### src/rtl/ram_arbiter.sv
// Two-port round-robin arbiter/sequencer in front of a single 32xDW synchronous RAM.
// One request is accepted at a time; reads return data with a per-port rvalid pulse.
module ram_arbiter #(
  parameter int AW = 5,
  parameter int DW = 32
) (
  input  logic          clk,
  input  logic          reset,
  input  logic          req0,
  input  logic          wr0,
  input  logic [AW-1:0] addr0,
  input  logic [DW-1:0] wdata0,
  input  logic          req1,
  input  logic          wr1,
  input  logic [AW-1:0] addr1,
  input  logic [DW-1:0] wdata1,
  output logic          ack0,
  output logic          ack1,
  output logic          rvalid0,
  output logic          rvalid1,
  output logic [DW-1:0] rdata,
  output logic          busy,
  output logic          ram_cen,
  output logic          ram_wen,
  output logic [AW-1:0] ram_addr,
  output logic [DW-1:0] ram_din,
  input  logic [DW-1:0] ram_dout,
  output logic [1:0]    state_dbg
);

  // Handshake: a requester raises req with wr/addr/wdata stable and holds them
  // until its ack pulse; req is only sampled in IDLE, so it must drop on ack or
  // it is taken as a fresh transaction the next time the FSM returns to IDLE.
  typedef enum logic [1:0] {
    IDLE    = 2'd0,
    ISSUE   = 2'd1,
    CAPTURE = 2'd2
  } state_t;

  state_t state;
  logic   owner;
  logic   last_grant;
  logic   is_read;

  logic          any_req;
  logic          grant_w;
  logic          sel_wr;
  logic [AW-1:0] sel_addr;
  logic [DW-1:0] sel_wdata;

  // On a tie the port that did not win last time is served, so a loser is next.
  always_comb begin
    any_req   = req0 | req1;
    grant_w   = 1'b0;
    if (req0 && req1) begin
      grant_w = ~last_grant;
    end else if (req1) begin
      grant_w = 1'b1;
    end
    sel_wr    = grant_w ? wr1    : wr0;
    sel_addr  = grant_w ? addr1  : addr0;
    sel_wdata = grant_w ? wdata1 : wdata0;
  end

  always_ff @(posedge clk or posedge reset) begin
    if (reset) begin
      state      <= IDLE;
      owner      <= 1'b0;
      last_grant <= 1'b1;
      is_read    <= 1'b0;
      ack0       <= 1'b0;
      ack1       <= 1'b0;
      rvalid0    <= 1'b0;
      rvalid1    <= 1'b0;
      rdata      <= '0;
      ram_cen    <= 1'b0;
      ram_wen    <= 1'b0;
      ram_addr   <= '0;
      ram_din    <= '0;
    end else begin
      ack0    <= 1'b0;
      ack1    <= 1'b0;
      rvalid0 <= 1'b0;
      rvalid1 <= 1'b0;
      ram_cen <= 1'b0;
      ram_wen <= 1'b0;
      case (state)
        IDLE: begin
          if (any_req) begin
            ram_cen    <= 1'b1;
            ram_wen    <= sel_wr;
            ram_addr   <= sel_addr;
            ram_din    <= sel_wdata;
            ack0       <= ~grant_w;
            ack1       <= grant_w;
            owner      <= grant_w;
            last_grant <= grant_w;
            is_read    <= ~sel_wr;
            state      <= ISSUE;
          end
        end
        ISSUE: begin
          // RAM performs the op at this edge; address/data are left as they were.
          state <= is_read ? CAPTURE : IDLE;
        end
        CAPTURE: begin
          rdata   <= ram_dout;
          rvalid0 <= ~owner;
          rvalid1 <= owner;
          state   <= IDLE;
        end
        default: begin
          state <= IDLE;
        end
      endcase
    end
  end

  assign busy      = (state != IDLE);
  assign state_dbg = state;

  // The RAM must never see two ops back to back.
  a_cen_single: assert property (@(posedge clk) disable iff (reset) ram_cen |=> !ram_cen);
  a_ack_onehot: assert property (@(posedge clk) disable iff (reset) !(ack0 && ack1));
  a_rv_onehot:  assert property (@(posedge clk) disable iff (reset) !(rvalid0 && rvalid1));

endmodule

### config.mk
export PLATFORM = ihp-sg13g2
export DESIGN_NAME = ram_arbiter
export DESIGN_NICKNAME = d
export VERILOG_FILES = /design/src/rtl/ram_arbiter.sv
export SDC_FILE = /design/constraint.sdc
export NUM_CORES = 1
export LEC_CHECK = 0
export BUFFER_PORTS_ARGS = -buffer_cell sg13g2_buf_2
export CORE_MARGIN = 20
export CORE_UTILIZATION = 41
export DETAILED_ROUTE_END_ITERATION = 10
export PLACE_DENSITY = 0.76
export REMOVE_ABC_BUFFERS = 1
export SLEW_MARGIN = 20
export SYNTH_ARGS = -nofsm -noshare
export SYNTH_HDL_FRONTEND = slang
export SYNTH_SLANG_ARGS = --single-unit
### constraint.sdc
create_clock -name clk -period 2.75 [get_ports clk]
set_clock_uncertainty 0.15 [all_clocks]
set_input_delay 0.1375 -clock clk [delete_from_list [all_inputs] [get_ports clk]]
set_output_delay 0.1375 -clock clk [all_outputs]
set_load 0.02 [all_outputs]
==> out/qor.yml, run 1 <==
cp-start-kind: "flop"
cp_max_fo: 8
grt_pass1_wl_microns: 31200
num_tap_cells: 0
setup_viol: 0
clock-root-buffer: "buf_4"
io_pins: 190
grt_util_all_layers: 0.0982
core_area_sq_um: 16200
maxSlewViolCount: 0
violations: "fanout limit"
nNetsFinal: 779
wl_per_cell_microns: 32.3
outcome: "complete, but fails checks"
crit_path_end_kind: "flop"
final.setup.tns_ns: 0
gr-total-overflow: 0
drt_iter0_drc: 260
swShare: 0.290
seqCellArea_sq_um: 3920
antenna_found_initial: 0
worst_slew_pin_slew_ns: 0.277
hold_viol: 0
multi_input_area_sq_um: 2290
htree_levels: 4
r2r_slack_ns: 0.78
slowest_stage: "dlygate4sd3_1"
vias: 4065
fmax_mhz: 507
std_cell_rows: 33
slowest_delay_ns: 0.37
cts_tree: "done"
die_area_sq_um: 29100
die_h_microns: 171
vias_per_cell: 6.11
start_util: 0.431
postSynthCellCount: 327
min_period_ns: 1.97
cts_buffers: 17
wirelength_microns: 21500
dieWidth_microns: 171
criticalPathCategory: "reg2reg"
drv_fanout: 1
avgSynthCellArea_sq_um: 21.4
worstPathArrival_ns: 2.03
p_sw_uw: 1600
p_seq_frac: 0.461
grt_pass1_vias: 4072
path_cells: "nor2_2 -> buf_1 -> buf_1 -> buf_1 -> buf_1 -> nand4_1 -> nand3_1 -> dlygate4sd3_1"
rsz0062_at_grt: "no"
place_congestion: 0.583
slew_headroom: 0.889
clkLatencyLatePin_ns: 0.33
grt_max_degree: 17
firstDrtPassIters: 4
diodes: 0
leakagePower_uw: 0.464
fin_crit_sh: 0.717
power_density_nw_per_um2: 522
vdd_ir_drop_max_uv: 5200
worstHoldStart: "wr1"
cts_sinks: 80
synth_seq_area_share: 0.560
hold_ws_ns: 0.0222
yosysUniqueCellTypes: 26
r2r_cells: 8
areaGrowthSynthToFinish_pct: 51.2
port_buffers: 189
r2r-start: "state_dbg[0]"
crit_path_frequent_cell: "buf_1"
antenna_left: 0
path_clk_slew_ns: 0.03
ys_warn_count: 1
fillers: 715
syn_area_sq_um: 6990
cap_violations: 0
min-delay-path-class: "in2reg"
pwr-share-clk: 0.132
p_int_uw: 3920
drc: 0
min_to: "is_read"
combPwrFrac: 0.406
synth-seq-cells: 80
timing.rr.end: "ram_din[30]"
place_hpwl_microns: 15300
ctsLongestPathBuffers: 2
drive_gt1_frac: 0.319
hold_depth: 4
cp.required_ns: 2.81
[flip-flops by register name (all words and copies together), names as in the netlist, 2 cells and up]
register / flops
ram_addr: 5
state_dbg: 2
ram_din: 32
rdata: 32
[cell usage in the layout (no fill, tap or decap), drive strengths merged, types with 2 or more instances in the layout]
master,n
o21ai,38
mux2,32
a22oi,2
a21oi,2
nor2b,3
nor3,2
dfrbpq,80
nand2,3
nor2,2
and2,4
dlygate4sd3,108
inv,10
buf,265
nand3,35
nand4,70
a221oi,3
a21o,3
[synthesized netlist by cell type]
cell	n	share of area
nand2b_1	1	0.0013
inv_4	1	0.0016
dfrbpq_1	80	0.56
a21o_1	3	0.0054
nor3_1	1	0.0013
or2_1	1	0.0013
buf_1	5	0.0052
and3_1	1	0.0018
o21ai_1	38	0.049
buf_8	5	0.017
nand2_1	2	0.0021
buf_16	8	0.052
a221oi_1	3	0.0062
buf_2	8	0.010
a22oi_1	2	0.0031
nand4_1	70	0.11
nor3_2	1	0.0023
mux2_1	32	0.083
a21oi_1	2	0.0026
nor2_2	2	0.0031
nand2_2	1	0.0016
and2_1	4	0.0052
buf_4	9	0.019
inv_1	9	0.0070
nor2b_1	3	0.0039
nand3_1	35	0.045
[cells by family after synthesis]
group	share of synthesized area
AO/OA/AOI/OAI	0.0667
AND/OR/NAND/NOR	0.178
flip-flops	0.560
multiplexers	0.0830
buffers and inverters	0.112
[worst max-delay path: cells and delay by family, from the launching register on]
kind | cells | cell delay, ns
buffers and inverters | 5 | 1.13
DFF | 1 | 0.21
and+or+nand+nor | 3 | 0.36
[power groups by stage]
| stage | registers (uW) | clock network [uW] | logic [uW] |
|---|---|---|---|
| 2_1_floorplan | 2820 | 0 | 675 |
| 5_1_grt | 2580 | 782 | 2400 |
| 3_3_place_gp | 2530 | 0 | 1710 |
| 4_1_cts | 2540 | 741 | 2190 |
| 3_5_place_dp | 2550 | 0 | 1740 |
| 6_report | 2550 | 731 | 2240 |
[timing repair]
item / CTS / global route
gates resized for setup: 0 / 0
setup buffers: 0 / 0
endpoints found under the hold margin: 71 / 0
setup endpoints to repair: 0 / 0
hold buffers: 108 / 0
[metal layers]
metal	wire, microns	vias to the layer above	track usage	share of wire
Metal1	-	1972	-	-
Metal5	28	-	0	0.0013
Metal2	10700	1891	0.251	0.50
Metal4	1070	4	0.00442	0.050
Metal3	9650	198	0.150	0.45
[stage by stage]
stage / worst slack, ns / total power [uW] / util / instances / cell area, sq um
floorplan: 0.773 / 3490 / - / 292 / 6270
global placement: 1.27 / 4240 / 0.519 / 540 / 8420
detailed placement: 1.15 / 4290 / 0.519 / 540 / 8420
CTS: 0.843 / 5480 / 0.652 / 665 / 10600
global route: 0.691 / 5760 / 0.652 / 665 / 10600
finish: 0.778 / 5520 / 0.652 / 665 / 10600
[cell type report]
cell class                 count  area share
clock buffer                  17      0.0371
inverter                      10     0.00566
multi-input combinational    202       0.217
sequential                    80       0.371
timing repair buffer         356       0.370
[how the worst max path moves through the flow]
| stage | start | to | slack (ns) | cells past startpoint |
|---|---|---|---|---|
| after global routing | state_dbg[0] | ram_din[30] | 0.69 | 8 |
| after floorplan | state_dbg[0] | is_read | 0.77 | 4 |
| after CTS | state_dbg[0] | ram_din[30] | 0.84 | 8 |
| after detailed placement | req1 | ram_din[12] | 1.15 | 8 |
| after global placement | state_dbg[1] | rdata[18] | 1.27 | 4 |
| final | state_dbg[0] | ram_din[30] | 0.78 | 8 |
Power figures use the tool's default switching activity.
==> run 2: changes to the inputs <==
==> constraint.sdc (replaced) <==
create_clock -name clk -period 2.07 [get_ports clk]
set_clock_uncertainty 0.15 [all_clocks]
set_input_delay 0.1035 -clock clk [delete_from_list [all_inputs] [get_ports clk]]
set_output_delay 0.1035 -clock clk [all_outputs]
set_load 0.02 [all_outputs]
==> run 2 against run 1 <==
  * The flow still finishes with violations (fanout limit)
  * Non-clock buffer count increased by 23
  * Register-to-register slack worse by 0.70 ns
  * Setup slack got worse by 0.70 ns
  * Clock power rose by 33%
  * Sequential power is 33% higher
  * Combinational power increased by 34%
  * Clock-buffer cell count stayed put
  * Critical path depth unchanged
  * Cell count increased by 3.5%
  * Critical endpoint is now ram_din[13]
  * Largest cell class is now non-clock buffers
==> out/qor.yml, run 2 (synthesis results as in run 1) <==
worst_slew_pin_slew_ns: 0.311  # +0.0342 ns
cp.required_ns: 2.13  # -0.68 ns
p_seq_frac: 0.459  # -0.002
maxSlewViolCount: 0  # unchanged
slew_headroom: 0.876  # -0.0136
violations: "fanout limit"
use_metal3: 0.151  # +0.00145
firstDrtPassIters: 4  # unchanged
fin_ws_ns: 0.0784  # -0.700 ns
drv_fanout: 1  # unchanged
io_pins: 190  # unchanged
clkLatencyLatePin_ns: 0.33  # about the same
min_period_ns: 1.99  # +0.0198 ns
areaGrowthSynthToFinish_pct: 55.3
htree_levels: 4  # unchanged
cts_tree: "done"
cts_buffers: 17  # unchanged
final_cell_mix: "194 x buf_2, 120 x dlygate4sd3_1, 80 x dfrbpq_1, 70 x nand4_1, 65 x buf_1"
drt_iter0_drc: 231  # -11%
grt_pass1_vias: 4133  # +1.5%
gr-total-overflow: 0  # unchanged
cts_sinks: 80  # unchanged
fmax_mhz: 502  # -0.99%
p_int_uw: 5230  # +33%
antenna_found_initial: 0  # unchanged
use_metal4: 0.00964  # +0.00521
place_congestion: 0.580  # -0.60%
pwr-share-clk: 0.132  # about the same
wirelength_microns: 22000  # +2.2%
ctsLongestPathBuffers: 2  # unchanged
worstPathArrival_ns: 2.06  # +0.03 ns
std_cell_rows: 33  # unchanged
p_sw_uw: 2130  # +33%
die_h_microns: 171  # unchanged
pre_cts_slack_ns: 0.550  # -0.605 ns
vias: 4150  # +2.1%
antenna_left: 0  # unchanged
grt-busiest-layer: "Metal2"
grt_util_all_layers: 0.0988  # +0.000619
power_density_nw_per_um2: 678  # +30%
num_tap_cells: 0  # unchanged
metal2_usage: 0.246  # -0.00427
leakagePower_uw: 0.444  # -4.4%
vdd_ir_drop_max_uv: 10900  # +110%
r2r_slack_ns: 0.08  # -0.70 ns
diodes: 0  # unchanged
min-delay-path-class: "reg2reg"
outcome: "complete, but fails checks"
swShare: 0.290  # -0.000650
post-place-cells: 546  # +1.1%
r2r_cells: 8  # unchanged
cap_violations: 0  # unchanged
die_area_sq_um: 29100  # unchanged
dieWidth_microns: 171  # unchanged
drive_gt1_frac: 0.315  # -0.00339
cp-start-kind: "flop"
start_util: 0.431  # unchanged
rsz0062_at_grt: "no"
hold_depth: 1  # -3
crit_path_end_kind: "flop"
nNetsFinal: 802  # +3.0%
path_clk_slew_ns: 0.03  # about the same
layoutNonFillerInstCount: 688  # +3.5%
criticalPathCategory: "reg2reg"
core_area_sq_um: 16200  # unchanged
layout_commonest_cell: "buf_2"
wl_per_cell_microns: 31.9  # -1.2%
fin_crit_sh: 0.962  # +0.245
grt_max_degree: 17  # unchanged
grt_pass1_wl_microns: 31500  # +1.0%
biggestRegsByFlops: "ram_din (32), rdata (32), ram_addr (5)"
port_buffers: 189  # unchanged
hold_viol: 0  # unchanged
clock-root-buffer: "buf_4"
place_hpwl_microns: 15000  # -1.9%
setup_viol: 0  # unchanged
cp_max_fo: 7  # -1
hold_ws_ns: 0.108  # +0.0855 ns
final.setup.tns_ns: 0  # unchanged
drc: 0  # unchanged
combPwrFrac: 0.409  # +0.003
vias_per_cell: 6.03  # -1.3%
==> run 2: changes by cell type in the layout (fill, tap and decap cells not counted), sizes merged <==
| cell | previous run | this run |
|---|---|---|
| dlygate4sd3 | 108 | 120 |
| buf | 265 | 276 |
==> run 2: final timing paths <==
check	endpoint	startpoint
setup / recovery	ram_din[13]	state_dbg[1]
hold / removal	rvalid0	owner
setup reg to reg	ram_din[13]	state_dbg[1]
hold reg to reg	rvalid0	owner
max in group asynchronous	ram_addr[4]	reset
min in group asynchronous	ram_din[27]	reset
==> run 2: metal layers <==
| metal | part of all wire | wire length [microns] |
|---|---|---|
| Metal2 | 0.50 | 10900 |
| Metal3 | 0.44 | 9700 |
| Metal4 | 0.061 | 1330 |
| Metal5 | 0 | 0 |
==> run 2: repair_timing <==
item,CTS,global route
setup buffers,0,5
endpoints found under the hold margin,75,4
hold buffers,113,7
gates resized for setup,0,5
endpoints found under the setup margin,0,4
==> run 2: cell type report <==
cell class	count	area, sq um
repair buffers	379	4190
fillers	729	5370
inverters	10	59.9
clock buffers	17	392
flip-flops and latches	80	3920
multi-input cells	202	2300
==> run 2: metrics by stage <==
step            util  power [uW]  cell area, sq um
6_report       0.669        7360             10900
3_3_place_gp   0.521        5630              8460
3_5_place_dp   0.521        5690              8460
5_1_grt        0.669        7680             10900
2_1_floorplan      -        4640              6270
4_1_cts        0.659        7250             10700
==> run 2: power by group through the flow <==
stage	logic (uW)	clock network, uW	registers (uW)
floorplan	896	0	3740
global placement	2280	0	3350
detailed placement	2310	0	3380
CTS	2890	990	3360
global route	3210	1040	3430
finish	3010	974	3380
==> run 2: critical path, cell delays in order (launching register included) <==
cell,delay (ns)
dfrbpq_1,0.20
nor2_2,0.13
buf_2,0.15
buf_2,0.12
buf_2,0.12
nand4_1,0.14
dlygate4sd3_1,0.42
nand3_1,0.05
dlygate4sd3_1,0.38
==> run 3: changes to the inputs <==
==> constraint.sdc (replaced) <==
create_clock -name clk -period 2 [get_ports clk]
set_clock_uncertainty 0.15 [all_clocks]
set_input_delay 0.1 -clock clk [delete_from_list [all_inputs] [get_ports clk]]
set_output_delay 0.1 -clock clk [all_outputs]
set_load 0.02 [all_outputs]
==> run 3 against run 2 <==
  * The flow still finishes with violations (fanout limit)
  * Sequential share of layout area up 0.44 points
  * Largest cell class unchanged
  * Maximum frequency grew 8.3%
  * Cell count down 1.6%
  * Die area did not move
  * Critical endpoint is now ram_din[15]
  * Sequential power rose by 4%
  * Sequential cell count is the same
  * Non-clock buffer count down 11
  * Combinational power rose by 1%
  * Core utilization shrank 0.81 points
  * Routed wire length down 1.1%
==> out/qor.yml, run 3 (synthesis results as in run 1) <==
criticalPathCategory: "reg2reg"
clock-root-buffer: "buf_4"
wirelength_microns: 21700  # -1.1%
post-cts-setup-buffers: 0  # unchanged
cp_max_fo: 8  # +1
port_buffers: 189  # unchanged
cts_sinks: 80  # unchanged
drc: 0  # unchanged
r2r_slack_ns: 0.16  # +0.08 ns
rsz0062_at_grt: "no"
fillers: 735  # +0.82%
setup_viol: 0  # unchanged
diodes: 0  # unchanged
clkLatencyLatePin_ns: 0.33  # about the same
grt_pass1_wl_microns: 31300  # -0.69%
r2r_cells: 7  # -1
ctsLongestPathBuffers: 2  # unchanged
worstHoldStart: "req1"
final_cell_mix: "189 x buf_2, 116 x dlygate4sd3_1, 80 x dfrbpq_1, 70 x nand4_1, 63 x buf_1"
drv_fanout: 1  # unchanged
hold_depth: 4  # +3
firstDrtPassIters: 4  # unchanged
cp.required_ns: 2.06  # -0.07 ns
cap_violations: 0  # unchanged
vias_per_cell: 5.92  # -1.8%
power_density_nw_per_um2: 704  # +3.8%
dieWidth_microns: 171  # unchanged
drt_iter0_drc: 220  # -4.8%
cts_tree: "done"
slew_headroom: 0.906  # +0.0302
antenna_left: 0  # unchanged
place_congestion: 0.590  # +1.7%
crit_path_end_kind: "flop"
route.metal4.wl_microns: 1100  # -17%
drive_gt1_frac: 0.312  # -0.00374
die_area_sq_um: 29100  # unchanged
seqCellArea_sq_um: 3920  # unchanged
min_to: "ack1"
fin_crit_sh: 0.919  # -0.0428
min_period_ns: 1.84  # -0.153 ns
hold_viol: 0  # unchanged
path_clk_slew_ns: 0.03  # about the same
outcome: "complete, but fails checks"
multi_input_area_sq_um: 2290  # -0.24%
grt_max_degree: 17  # unchanged
gr-total-overflow: 0  # unchanged
r2r-start: "state_dbg[0]"
grt_pass1_vias: 4094  # -0.94%
wl_per_cell_microns: 32.1  # +0.51%
violations: "fanout limit"
cp-start-kind: "flop"
wl_metal3_microns: 9690  # about the same
areaGrowthSynthToFinish_pct: 53.5
cts_buffers: 17  # unchanged
vias: 4009  # -3.4%
antenna_found_initial: 0  # unchanged
wl_metal2_microns: 10900  # -0.14%
worstPathArrival_ns: 1.90  # -0.16 ns
maxSlewViolCount: 0  # unchanged
die_h_microns: 171  # unchanged
vdd_ir_drop_max_uv: 6920  # -36%
worst_slew_pin_slew_ns: 0.236  # -0.0758 ns
start_util: 0.431  # unchanged
core_area_sq_um: 16200  # unchanged
io_pins: 190  # unchanged
layout_commonest_cell: "buf_2"
fmax_mhz: 544  # +8.3%
std_cell_rows: 33  # unchanged
timing.rr.end: "ram_din[15]"
nNetsFinal: 791  # -1.4%
min-delay-path-class: "in2reg"
final.setup.tns_ns: 0  # unchanged
place_hpwl_microns: 15000  # -0.47%
grt_util_all_layers: 0.0988  # about the same
num_tap_cells: 0  # unchanged
dpl-instance-area_sq_um: 8440  # -0.19%
htree_levels: 4  # unchanged
design_area_sq_um: 10700  # -1.2%
leakagePower_uw: 0.453  # +2.1%
biggestRegsByFlops: "ram_din (32), rdata (32), ram_addr (5)"
[run 3: where the power goes]
group,switching [uW],total [uW],internal [uW]
combinational,1510,3050,1530
clock,405,1010,602
sequential,264,3500,3230
[run 3: metal layers]
metal	global-route usage	vias up	share of wire
Metal1	-	1994	-
Metal2	0.249	1837	0.50
Metal3	0.151	176	0.45
Metal4	0.00695	2	0.051
Metal5	0	-	0.00023
[run 3: worst max path at each step]
stage                       startpoint     endpoint  depth (start not counted)
after CTS                 state_dbg[0]   ram_din[8]                          7
after floorplan           state_dbg[0]      is_read                          4
after global routing      state_dbg[0]  ram_din[15]                          7
final                     state_dbg[0]  ram_din[15]                          7
after global placement    state_dbg[1]     rdata[9]                          4
after detailed placement  state_dbg[0]   ram_din[8]                          6
[run 3: cell type report]
class,count,share of cell area
repair buffers,368,0.379
flip-flops and latches,80,0.365
multi-input cells,202,0.214
clock buffers,17,0.0365
inverters,10,0.00558
[run 3: critical path, cell delays in order (launching register included)]
cell and delay [ns]:
dfrbpq_1 0.21, nor2_2 0.16, buf_1 0.20, buf_1 0.19, buf_1 0.19, nand4_1 0.15, dlygate4sd3_1 0.42, nand3_1 0.04
[run 3: through the flow]
step / total power (uW) / instances / hold slack [ns] / setup slack (ns) / util
floorplan: 4800 / 292 / 0.0493 / 0.0228 / -
global placement: 5820 / 544 / 0.0983 / 0.616 / 0.520
detailed placement: 5880 / 544 / 0.114 / 0.579 / 0.520
CTS: 7490 / 674 / -0.184 / 0.210 / 0.658
global route: 7900 / 677 / 0.130 / 0.0437 / 0.661
finish: 7550 / 677 / 0.0935 / 0.161 / 0.661
[run 3: what timing repair did]
item                                   CTS  global route
hold buffers                           113             3
resized for setup                        0             0
endpoints found under the hold margin   74             2
